`config.mk`:
```
export PLATFORM = asap7
export DESIGN_NAME = scr_stack_ctrl
export DESIGN_NICKNAME = d
export VERILOG_FILES = /design/src/rtl/scr_stack_ctrl.sv
export SDC_FILE = /design/constraint.sdc
export NUM_CORES = 1
export LEC_CHECK = 0
export BUFFER_PORTS_ARGS = -buffer_cell BUFx2_ASAP7_75t_R
export CORE_AREA = 1.5 1.5 10.7 10.9
export CORNER = BC
export DETAILED_ROUTE_END_ITERATION = 8
export DIE_AREA = 0 0 12.2 12.4
export GPL_TIMING_DRIVEN = 0
export PLACE_DENSITY = 0.77
export SYNTH_ARGS = -nofsm -noshare
export SYNTH_HDL_FRONTEND = slang
export SYNTH_SLANG_ARGS = --single-unit
```
`constraint.sdc`:
```
# times in ps, capacitances in fF
create_clock -name clk -period 350 [get_ports clk]
set_clock_uncertainty 20 [all_clocks]
set_input_delay 35 -clock clk [delete_from_list [all_inputs] [get_ports clk]]
set_output_delay 35 -clock clk [all_outputs]
set_load 5 [all_outputs]
```
`src/rtl/scr_stack_ctrl.sv`:
```
// Stack controller over an external scratch RAM (sync write, async read).
// The stack grows downward from SP; CLEAR zero-fills the whole RAM over 2**ADDR_W cycles.
module scr_stack_ctrl #(
    parameter int DATA_W = 10,
    parameter int ADDR_W = 8
) (
    input  logic              clk,
    input  logic              RST,
    input  logic              PUSH,
    input  logic              POP,
    input  logic              CLEAR,
    input  logic [DATA_W-1:0] PUSH_DATA,
    output logic [DATA_W-1:0] POP_DATA,
    output logic              POP_VALID,
    output logic [ADDR_W-1:0] SP,
    output logic              FULL,
    output logic              EMPTY,
    output logic              BUSY,
    output logic              ERR,
    output logic [ADDR_W-1:0] SCR_ADDR,
    output logic [DATA_W-1:0] SCR_DATA_OUT,
    output logic              SCR_WE,
    input  logic [DATA_W-1:0] SCR_DATA_IN
);

    localparam logic [0:0]        ST_IDLE  = 1'b0;
    localparam logic [0:0]        ST_CLR   = 1'b1;
    localparam logic [ADDR_W-1:0] ONE_A    = {{(ADDR_W-1){1'b0}}, 1'b1};
    localparam logic [ADDR_W-1:0] LAST_A   = {ADDR_W{1'b1}};
    localparam logic [ADDR_W:0]   ONE_C    = {{ADDR_W{1'b0}}, 1'b1};
    localparam logic [ADDR_W:0]   CNT_MAX  = {1'b1, {ADDR_W{1'b0}}};
    localparam logic [ADDR_W:0]   CNT_ZERO = {(ADDR_W+1){1'b0}};

    logic [0:0]        state_r;
    logic [ADDR_W-1:0] sp_r;
    logic [ADDR_W:0]   count_r;
    logic [ADDR_W-1:0] clr_addr_r;
    logic [DATA_W-1:0] pop_data_r;
    logic              pop_valid_r;
    logic              err_r;

    logic              full_s;
    logic              empty_s;
    logic              push_ok_s;
    logic              pop_ok_s;
    logic              repl_s;
    logic              err_set_s;
    logic              start_clr_s;
    logic [ADDR_W-1:0] addr_s;
    logic [DATA_W-1:0] wdata_s;
    logic              we_s;

    assign full_s  = (count_r == CNT_MAX);
    assign empty_s = (count_r == CNT_ZERO);

    // Request arbitration and scratch RAM port drive for the current cycle.
    always_comb begin
        push_ok_s   = 1'b0;
        pop_ok_s    = 1'b0;
        repl_s      = 1'b0;
        err_set_s   = 1'b0;
        start_clr_s = 1'b0;
        addr_s      = sp_r;
        wdata_s     = {DATA_W{1'b0}};
        we_s        = 1'b0;
        case (state_r)
            ST_IDLE: begin
                if (CLEAR) begin
                    start_clr_s = 1'b1;
                end else if (PUSH && POP) begin
                    if (empty_s) begin
                        push_ok_s = 1'b1;
                    end else begin
                        repl_s = 1'b1;
                    end
                end else if (PUSH) begin
                    if (full_s) begin
                        err_set_s = 1'b1;
                    end else begin
                        push_ok_s = 1'b1;
                    end
                end else if (POP) begin
                    if (empty_s) begin
                        err_set_s = 1'b1;
                    end else begin
                        pop_ok_s = 1'b1;
                    end
                end else begin
                    start_clr_s = 1'b0;
                end

                // Replace-top writes at SP while the async read still returns the old top.
                if (push_ok_s) begin
                    addr_s  = sp_r - ONE_A;
                    wdata_s = PUSH_DATA;
                    we_s    = 1'b1;
                end else if (repl_s) begin
                    addr_s  = sp_r;
                    wdata_s = PUSH_DATA;
                    we_s    = 1'b1;
                end else begin
                    addr_s  = sp_r;
                end
            end
            ST_CLR: begin
                addr_s  = clr_addr_r;
                wdata_s = {DATA_W{1'b0}};
                we_s    = 1'b1;
            end
            default: begin
                we_s = 1'b0;
            end
        endcase
    end

    // Stack pointer, occupancy, clear sequencing and registered pop results.
    always_ff @(posedge clk or posedge RST) begin
        if (RST) begin
            state_r     <= ST_IDLE;
            sp_r        <= {ADDR_W{1'b0}};
            count_r     <= CNT_ZERO;
            clr_addr_r  <= {ADDR_W{1'b0}};
            pop_data_r  <= {DATA_W{1'b0}};
            pop_valid_r <= 1'b0;
            err_r       <= 1'b0;
        end else begin
            pop_valid_r <= pop_ok_s | repl_s;
            if (pop_ok_s || repl_s) begin
                pop_data_r <= SCR_DATA_IN;
            end
            if (err_set_s) begin
                err_r <= 1'b1;
            end
            case (state_r)
                ST_IDLE: begin
                    if (start_clr_s) begin
                        state_r    <= ST_CLR;
                        clr_addr_r <= {ADDR_W{1'b0}};
                    end else if (push_ok_s) begin
                        sp_r    <= sp_r - ONE_A;
                        count_r <= count_r + ONE_C;
                    end else if (pop_ok_s) begin
                        sp_r    <= sp_r + ONE_A;
                        count_r <= count_r - ONE_C;
                    end
                end
                ST_CLR: begin
                    clr_addr_r <= clr_addr_r + ONE_A;
                    if (clr_addr_r == LAST_A) begin
                        state_r <= ST_IDLE;
                        sp_r    <= {ADDR_W{1'b0}};
                        count_r <= CNT_ZERO;
                        err_r   <= 1'b0;
                    end
                end
                default: begin
                    state_r <= ST_IDLE;
                end
            endcase
        end
    end

    assign POP_DATA     = pop_data_r;
    assign POP_VALID    = pop_valid_r;
    assign SP           = sp_r;
    assign FULL         = full_s;
    assign EMPTY        = empty_s;
    assign BUSY         = (state_r == ST_CLR);
    assign ERR          = err_r;
    assign SCR_ADDR     = addr_s;
    assign SCR_DATA_OUT = wdata_s;
    assign SCR_WE       = we_s & ~RST;

endmodule

```
==> flow_metrics.py, run 1 <==
metrics = {
    "status": {
        "status": "finished, final reports clean",
    },
    "layout": {
        "diodes": 0,
        "fin_nets": 482,
        "final_cells": 525,
        "syn_to_final_growth_pct": 26.18,
        "final_core_util": 0.6228,
        "fillers": 482,
        "layout-drive-gt1-share": 0.4289,
        "layout_commonest_cell": "BUFx2",
        "final_cell_mix": "BUFx2 (96), INVx1 (45), DFFASRHQNx1 (38), TIEHIx1 (38), AO21x1 (34)",
    },
    "global_route": {
        "grt_max_degree": 39,
        "grt_pass1_wl_mm": 1.533,
        "grt_use_total": 0.07741,
        "grt_pass1_vias": 3258,
        "grt_overflow": 0,
    },
    "placement": {
        "dp_hpwl_um": 726.3,
        "place_inst": 498,
        "pre_cts_ws_ps": -18.38,
        "portBuffers": 65,
        "gp_congestion": 0.5197,
    },
    "drt": {
        "drt_pass1_iterations": 4,
        "wirelength_um": 984,
        "antenna_left": 0,
        "dr_wl_m3_um": 495,
        "drc": 0,
        "route.m4.wl_um": 86,
        "wl_per_cell_um": 1.874,
        "avgViaCountPerCell": 6.590,
        "wl_m2_um": 352,
        "vias": 3460,
        "drt_first_iter_violations": 77,
    },
    "worst_setup_path": {
        "ff2ff_path_depth": 13,
        "arrival_ps": 353,
        "critical_path.max_fanout": 10,
        "cp_cell_sequence": "BUFx6f, AND4x2, NAND3x1, BUFx3, AND3x4, INVx6, BUFx12f, FAx1, AND2x2, AO32x1, AO22x2, XNOR2x2, AO21x1",
        "r2r_slack_ps": 4,
        "regToRegEndpoint": "count_r[6]",
        "setup.worst_path.class": "flip-flop to flip-flop",
        "critPathRequiredTime_ps": 357,
        "regToRegStartpoint": "count_r[3]",
        "cp_slowest_cell": "DFFASRHQNx1",
        "critPathMaxStageDelay_ps": 46,
        "worstSetupEndpointType": "flip-flop",
        "cp-start-kind": "flip-flop",
    },
    "min_path": {
        "whs_path_depth": 4,
        "hold_class": "primary input to flip-flop",
        "hold_path_end": "POP_DATA[6]",
        "min_from": "SCR_DATA_IN[6]",
    },
    "clock_network": {
        "cts_num_sinks": 38,
        "cts_buffers": 5,
        "cts_tree": "built",
        "h-tree-depth": 2,
        "clockRootBuffer": "BUFx2",
        "cts_buffer_depth": 2,
        "clk_latency_ps": 40,
        "clk_pin_slew_ps": 28,
    },
    "pwr": {
        "swShare": 0.3942,
        "power_density_nw_per_um2": 10310,
        "switchingPower_w": 0.0002133,
        "ir_worst_vdd_uv": 2722,
        "combPwrFrac": 0.431,
        "internal-power_w": 0.0003278,
        "pwr-share-clk": 0.209,
        "p_leak_nw": 30.97,
        "seqPwrFrac": 0.360,
    },
    "sta": {
        "setup_ws_ps": 4.019,
        "post-route-period-util": 0.9885,
        "fmax_mhz": 2890,
        "slew_violations": 0,
        "timing.slew.headroom": 0.2377,
        "worst_slew_pin_slew_ps": 243.9,
        "hold_viol": 0,
        "setup_viol": 0,
        "fin_crit_ps": 346.0,
        "hold_ws_ps": 8.412,
    },
    "die": {
        "ios": 67,
        "dieArea_um2": 151.3,
        "die_h_um": 12.40,
        "core_um2": 84.27,
        "rows": 34,
        "die_w_um": 12.20,
        "initial_core_util": 0.4936,
    },
    "synth": {
        "ys_seq_area_frac": 0.3463,
        "synthSimpleGateAreaFrac": 0.2510,
        "synthDistinctLibCells": 41,
        "synth-adder-area-share": 0.004907,
        "ys_seq_elements": 38,
        "synth_xor_area_frac": 0.05853,
        "synth_comb_area_leader": "simple AND/OR/NAND/NOR gates",
        "yosys_warnings": 1,
        "syn_area_per_cell_um2": 0.1268,
        "netlist_instances": 328,
        "synth_area_um2": 41.60,
        "synth_compound_area_frac": 0.2373,
    },
    "run": {
        "max_cap_violations": 0,
    },
}
==> state kept, by name, indices dropped and copies added (netlist names) <==
signal / flops
BUSY: 1
POP_VALID: 1
ERR: 1
SP: 8
POP_DATA: 10
clr_addr_r: 8
count_r: 9
==> per-stage QoR <==
stage               instance area, um2  power [W]  setup TNS, ps
floorplan                        43.24  0.0003740              0
global placement                 49.97  0.0004199         -31.14
detailed placement               49.97  0.0004227         -34.81
CTS                              52.18  0.0005388              0
global route                     52.49  0.0005581         -2.955
finish                           52.49  0.0005411              0
==> timing repair <==
action / in CTS / in global routing
setup buffers: 6 / 2
endpoints found under the setup margin: 3 / 3
endpoints found under the hold margin: 11 / 0
hold buffers: 11 / 0
pin swaps: 2 / 3
resized for setup: 1 / 2
==> worst max path at each step <==
| stage | startpoint | end | cells past startpoint |
|---|---|---|---|
| global placement | count_r[3] | count_r[8] | 13 |
| finish | count_r[3] | count_r[6] | 13 |
| CTS | count_r[3] | count_r[6] | 13 |
| floorplan | count_r[3] | count_r[8] | 13 |
| global route | count_r[3] | count_r[8] | 13 |
| detailed placement | count_r[3] | count_r[8] | 13 |
==> critical path, delay by kind of cell, from the launching register on <==
kind,cells,cell delay [ps]
AOI/OAI and AO/OA,3,58
xor gates and xnor gates,1,21
adders and majority gates,1,23
buffers and inverters,4,65
DFF,1,46
and+or+nand+nor,4,93
==> Yosys cell counts (all sizes together) <==
library cell,number,share of area
AND2,20,0.043
AND3,18,0.041
AND4,13,0.032
AND5,1,0.0028
AO21,36,0.076
AO22,3,0.0095
AO221,1,0.0035
AO31,1,0.0056
AO32,7,0.020
AOI21,3,0.0084
AOI211,1,0.0042
AOI22,2,0.0070
AOI221,1,0.0049
BUF,24,0.049
DFFASRHQN,38,0.35
FA,1,0.0049
INV,47,0.052
NAND2,8,0.017
NAND3,1,0.0039
NOR2,16,0.034
NOR3,2,0.0077
OA21,25,0.061
OA211,1,0.0028
OA31,1,0.0053
OAI21,9,0.025
OAI22,1,0.0035
OR2,12,0.025
OR3,9,0.019
OR4,7,0.017
OR5,3,0.0084
TIEHI,1,0.0011
XNOR2,15,0.059
==> power groups by stage <==
stage          clock (W)  combinational (W)  sequential (W)
2_1_floorplan          0           0.000179        0.000195
3_3_place_gp           0           0.000221        0.000199
3_5_place_dp           0           0.000223        0.000199
4_1_cts         0.000113           0.000231        0.000195
5_1_grt         0.000118           0.000243        0.000197
6_report        0.000113           0.000233        0.000195
==> metal layers <==
layer,track usage,vias up,part of all wire
M1,-,1326,-
M2,0.1722,1850,0.36
M3,0.1627,228,0.50
M4,0.01755,56,0.087
M5,0.02329,0,0.050
M6,0,0,0
M7,0,-,0
==> final cells by class <==
type                    instances  area (um2)  share of cell area
multi-input cells             218       22.96              0.4375
repair buffers                 84       6.240              0.1189
well taps                      68       1.983             0.03778
clock inverters                 1     0.08748            0.001667
inverters                      47       2.143             0.04083
clock buffers                   7      0.7727             0.01472
tie cells                      38       1.662             0.03167
plain buffers                  24       2.231             0.04250
flip-flops and latches         38       14.41              0.2744
==> kinds of logic (layout without fill, tap and decap cells) <==
| group | count (synthesis) | in the layout |
|---|---|---|
| xor gates and xnor gates | 15 | 15 |
| adders and majority gates | 1 | 1 |
| other | 1 | 38 |
| DFF | 38 | 38 |
| AOI/OAI and AO/OA | 92 | 92 |
| buffers and inverters | 71 | 163 |
| and+or+nand+nor | 110 | 110 |
Note: power is estimated with default switching activity, not from simulation.
==> run 2, diff against run 1 <==
CORE_AREA = 1 1 10.2 10.4   (was 1.5 1.5 10.7 10.9)
DIE_AREA = 0 0 11.2 11.4   (was 0 0 12.2 12.4)
==> flow_metrics.py, run 2 (same netlist as run 1, synthesis figures left out) <==
metrics = {
    "status": {
        "status": "finished, final reports clean",
    },
    "sta": {
        "fin_setup_tns_ps": 0,
        "setup_viol": 0,
        "worst_slew_pin_slew_ps": 240.0,
        "rsz0062_at_grt": "false",
        "setup_ws_ps": 7.748,
        "fmax_mhz": 2922,
        "fin_crit_ps": 342.3,
        "timing.slew.headroom": 0.2499,
        "hold_ws_ps": 0.9443,
        "slew_violations": 0,
        "hold_viol": 0,
        "post-route-period-util": 0.9779,
    },
    "placement": {
        "placed_area_um2": 49.97,
        "pre_cts_ws_ps": -16.71,
        "portBuffers": 65,
        "dp_hpwl_um": 674.6,
        "gp_congestion": 0.5579,
    },
    "pwr": {
        "pwr-share-clk": 0.207,
        "finalPower_w": 0.0005347,
        "p_leak_nw": 30.53,
        "swShare": 0.3908,
        "seqPwrFrac": 0.364,
        "internal-power_w": 0.0003257,
        "ir_worst_vdd_uv": 3135,
        "power_density_nw_per_um2": 10240,
        "combPwrFrac": 0.429,
        "switchingPower_w": 0.0002090,
    },
    "worst_setup_path": {
        "arrival_ps": 352,
        "worstSetupEndpointType": "flip-flop",
        "critPathMaxStageDelay_ps": 46,
        "crit_start": "count_r[3]",
        "cp_num_cells": 13,
        "cp_top_family": "simple AND/OR/NAND/NOR gates",
        "cp-start-kind": "flip-flop",
        "setup.worst_path.class": "flip-flop to flip-flop",
        "cp_cell_sequence": "BUFx6f, AND4x2, NAND3x1, BUFx3, AND3x4, INVx6, BUFx6f, FAx1, AND2x2, AO32x1, AO22x1, XNOR2x2, AO21x1",
        "r2r_slack_ps": 8,
        "critical_path.max_fanout": 10,
        "regToRegStartpoint": "count_r[3]",
        "crit_path_end": "count_r[6]",
        "crit_top_cell": "BUFx6f",
        "regToRegEndpoint": "count_r[6]",
        "cp_slowest_cell": "DFFASRHQNx1",
        "cp_num_buf_inv": 4,
        "ff2ff_path_depth": 13,
        "critPathRequiredTime_ps": 359,
    },
    "die": {
        "initial_core_util": 0.4965,
        "ios": 67,
        "die_w_um": 11.20,
        "die_h_um": 11.40,
        "core_um2": 83.78,
        "dieArea_um2": 127.7,
        "rows": 34,
    },
    "min_path": {
        "whs_path_depth": 2,
        "hold_class": "primary input to flip-flop",
    },
    "global_route": {
        "grt_pass1_wl_mm": 1.475,
        "grt_max_degree": 39,
        "grt_util_m3": 0.1815,
        "busiest_layer": "M2",
        "grt_util_m4": 0.02032,
        "grt_use_total": 0.08721,
        "grt_overflow": 0,
        "grt_use_m2": 0.1992,
        "grt_pass1_vias": 3182,
    },
    "drt": {
        "dr_wl_m3_um": 462,
        "drc": 0,
        "wirelength_um": 918,
        "wl_per_cell_um": 1.755,
        "wl_m2_um": 350,
        "vias": 3444,
        "drt_first_iter_violations": 79,
        "route.m4.wl_um": 68,
        "avgViaCountPerCell": 6.585,
        "antenna_left": 0,
        "drt_pass1_iterations": 4,
    },
    "clock_network": {
        "h-tree-depth": 2,
        "clk_pin_slew_ps": 28,
        "cts_tree": "built",
        "clockRootBuffer": "BUFx2",
        "cts_buffers": 5,
        "cts_num_sinks": 38,
        "clk_latency_ps": 40,
        "cts_buffer_depth": 2,
    },
    "layout": {
        "layout_commonest_cell": "BUFx2",
        "syn_to_final_growth_pct": 25.48,
        "fin_nets": 480,
        "largest_reg_flops": 10,
        "diodes": 0,
        "fin_area_um2": 52.20,
        "final_cell_mix": "BUFx2 (95), INVx1 (45), DFFASRHQNx1 (38), TIEHIx1 (38), AO21x1 (34)",
        "layout-drive-gt1-share": 0.4242,
    },
    "run": {
        "max_cap_violations": 0,
    },
}
run 2: cell count changes in the layout (fill, tap and decap cells not counted), sizes merged:
cell	delta
BUF	-2
run 2: power groups by stage:
stage	Combinational [W]	Sequential [W]	Clock (W)
floorplan	0.000179	0.000195	0
finish	0.000229	0.000195	0.000111
global placement	0.000220	0.000199	0
CTS	0.000229	0.000194	0.000113
detailed placement	0.000222	0.000199	0
global route	0.000238	0.000197	0.000116
run 2: worst min-delay path by stage:
stage	from	to	slack, ps
finish	CLEAR	BUSY	0.9
global route	CLEAR	BUSY	0.3
global placement	count_r[1]	count_r[1]	26
detailed placement	count_r[1]	count_r[1]	27
CTS	CLEAR	BUSY	0.9
floorplan	count_r[1]	count_r[1]	23
run 2: layout make-up:
type	count	area, um2
Buffer	24	2.114
Tie cell	38	1.662
Inverter	47	2.143
Clock inverter	1	0.08748
Fill cell	467	31.58
Clock buffer	7	0.7727
Multi-Input combinational cell	218	22.95
Timing Repair Buffer	82	6.080
Tap cell	68	1.983
Sequential cell	38	14.41
run 2: what timing repair did:
| item | in CTS | in global routing |
|---|---|---|
| pin swaps | 1 | 2 |
| gates resized for setup | 0 | 1 |
| setup buffers | 6 | 1 |
| setup endpoints to repair | 3 | 2 |
| hold buffers | 10 | 0 |
| endpoints found under the hold margin | 10 | 0 |
run 2: per-layer routing:
metal / part of all wire / up-vias
M7: 0 / -
M6: 0 / 0
M5: 0.040 / 0
M4: 0.074 / 50
M3: 0.50 / 180
M2: 0.38 / 1891
M1: - / 1323
run 2: per-stage QoR:
| step | util | cells |
|---|---|---|
| after floorplan | - | 365 |
| after global placement | 0.5964 | 498 |
| after detailed placement | 0.5964 | 498 |
| after CTS | 0.6217 | 522 |
| after global routing | 0.6230 | 523 |
| final | 0.6230 | 523 |
==> run 3, diff against run 2 <==
BUFFER_PORTS_ARGS = -buffer_cell BUFx4_ASAP7_75t_R   (was -buffer_cell BUFx2_ASAP7_75t_R)
==> flow_metrics.py, run 3 (same netlist as run 1, synthesis figures left out) <==
metrics = {
    "status": {
        "status": "finished, final reports clean",
    },
    "run": {
        "max_cap_violations": 0,
    },
    "clock_network": {
        "cts_buffer_depth": 2,
        "h-tree-depth": 2,
        "cts_num_sinks": 38,
        "cts_buffers": 5,
        "cts_tree": "built",
        "clk_latency_ps": 41,
        "clk_pin_slew_ps": 29,
        "clockRootBuffer": "BUFx2",
    },
    "layout": {
        "final_cell_mix": "BUFx4 (65), INVx1 (45), DFFASRHQNx1 (38), TIEHIx1 (38), AO21x1 (34)",
        "layout-drive-gt1-share": 0.4308,
        "largest_reg_flops": 10,
        "diodes": 0,
        "layout_commonest_cell": "BUFx4",
        "fin_nets": 480,
        "syn_to_final_growth_pct": 29.86,
    },
    "drt": {
        "drc": 0,
        "dr_wl_m3_um": 505,
        "vias": 3461,
        "route.m4.wl_um": 75,
        "wl_m2_um": 342,
        "antenna_left": 0,
        "avgViaCountPerCell": 6.618,
        "drt_pass1_iterations": 4,
        "drt_first_iter_violations": 56,
        "wirelength_um": 964,
        "wl_per_cell_um": 1.843,
    },
    "sta": {
        "setup_ws_ps": 5.646,
        "setup_viol": 0,
        "worst_slew_pin_slew_ps": 240.5,
        "timing.slew.headroom": 0.2485,
        "slew_violations": 0,
        "fmax_mhz": 2904,
        "hold_viol": 0,
        "fin_crit_ps": 344.4,
        "post-route-period-util": 0.9839,
        "fin_setup_tns_ps": 0,
    },
    "pwr": {
        "pwr-share-clk": 0.175,
        "switchingPower_w": 0.0002130,
        "power_density_nw_per_um2": 9998,
        "seqPwrFrac": 0.361,
        "swShare": 0.3945,
        "p_leak_nw": 32.83,
        "internal-power_w": 0.0003270,
        "combPwrFrac": 0.464,
        "ir_worst_vdd_uv": 2649,
    },
    "global_route": {
        "grt_max_degree": 39,
        "grt_overflow": 0,
        "grt_pass1_wl_mm": 1.519,
        "grt_pass1_vias": 3198,
        "grt_use_total": 0.09152,
    },
    "worst_setup_path": {
        "crit_top_cell": "BUFx6f",
        "worstSetupEndpointType": "flip-flop",
        "arrival_ps": 354,
        "crit_path_end": "count_r[8]",
        "crit_start": "count_r[3]",
        "cp-start-kind": "flip-flop",
        "critical_path.max_fanout": 10,
        "r2r_slack_ps": 6,
        "critPathRequiredTime_ps": 359,
        "ff2ff_path_depth": 13,
        "cp_cell_sequence": "BUFx6f, AND4x2, AO21x1, BUFx6f, AND3x4, INVx6, BUFx6f, FAx1, AND2x2, AND4x1, AO32x1, XNOR2x1, AO32x1",
        "cp_top_family": "simple AND/OR/NAND/NOR gates",
        "cp_num_buf_inv": 4,
        "cp_num_cells": 13,
        "critPathMaxStageDelay_ps": 46,
        "cp_slowest_cell": "DFFASRHQNx1",
        "regToRegEndpoint": "count_r[8]",
        "regToRegStartpoint": "count_r[3]",
        "setup.worst_path.class": "flip-flop to flip-flop",
    },
    "die": {
        "dieArea_um2": 127.7,
        "die_h_um": 11.40,
        "core_um2": 83.78,
        "ios": 67,
        "die_w_um": 11.20,
        "rows": 34,
        "initial_core_util": 0.4965,
    },
    "min_path": {
        "hold_class": "primary input to flip-flop",
    },
    "placement": {
        "portBuffers": 65,
        "pre_cts_ws_ps": -17.48,
        "gp_congestion": 0.5586,
        "dp_hpwl_um": 718,
    },
}
[run 3: area by class of cell]
type / instances / area [um2]
Clock buffer: 6 / 0.5395
Tie cell: 38 / 1.662
Multi-Input combinational cell: 218 / 22.99
Buffer: 24 / 2.172
Clock inverter: 2 / 0.1458
Tap cell: 68 / 1.983
Sequential cell: 38 / 14.41
Inverter: 47 / 2.143
Fill cell: 499 / 29.76
Timing Repair Buffer: 82 / 7.975
[run 3: power by group through the flow]
stage	clock, W	combinational (W)	sequential [W]
4_1_cts	0.0000951	0.000246	0.000195
6_report	0.0000947	0.000251	0.000195
2_1_floorplan	0	0.000179	0.000195
3_5_place_dp	0	0.000241	0.000199
3_3_place_gp	0	0.000239	0.000199
5_1_grt	0.000100	0.000260	0.000197
[run 3: through the flow]
stage	total power [W]	instances	hold slack (ps)	instance area, um2	utilization
floorplan	0.0003740	365	22.66	43.24	-
global placement	0.0004371	498	24.78	51.86	0.6190
detailed placement	0.0004403	498	25.62	51.86	0.6190
CTS	0.0005359	512	0.8945	53.10	0.6338
global route	0.0005572	523	0.3616	54.02	0.6448
finish	0.0005401	523	2.708	54.02	0.6448
[run 3: worst reg2reg max path, stage delays in order (launching register included)]
cell and delay (ps):
DFFASRHQNx1 46, BUFx6f 17, AND4x2 33, AO21x1 19, BUFx6f 16, AND3x4 26
INVx6 10, BUFx6f 18, FAx1 30, AND2x2 21, AND4x1 22, AO32x1 22
XNOR2x1 16, AO32x1 19
[run 3: worst min-delay path by stage]
stage                    from           to  slack, ps  cells past startpoint
6_report       SCR_DATA_IN[9]  POP_DATA[9]          3                      3
5_1_grt        SCR_DATA_IN[9]  POP_DATA[9]        0.4                      3
4_1_cts                 CLEAR         BUSY        0.9                      2
3_5_place_dp       count_r[1]   count_r[1]         26                      1
3_3_place_gp       count_r[1]   count_r[1]         25                      1
2_1_floorplan      count_r[1]   count_r[1]         23                      1
[run 3: repair_timing]
action	CTS	global route
setup endpoints to repair	3	4
resized for setup	1	4
setup buffers	6	1
endpoints found under the hold margin	0	10
hold buffers	0	10
pin swaps	2	2
[run 3: layer usage]
metal / vias to the layer above / track usage / part of all wire
M1: 1323 / - / -
M4: 52 / 0.02413 / 0.078
M6: 0 / 0 / 0
M7: - / 0 / 0
M3: 200 / 0.1935 / 0.52
M2: 1886 / 0.2004 / 0.35
M5: 0 / 0.02611 / 0.041
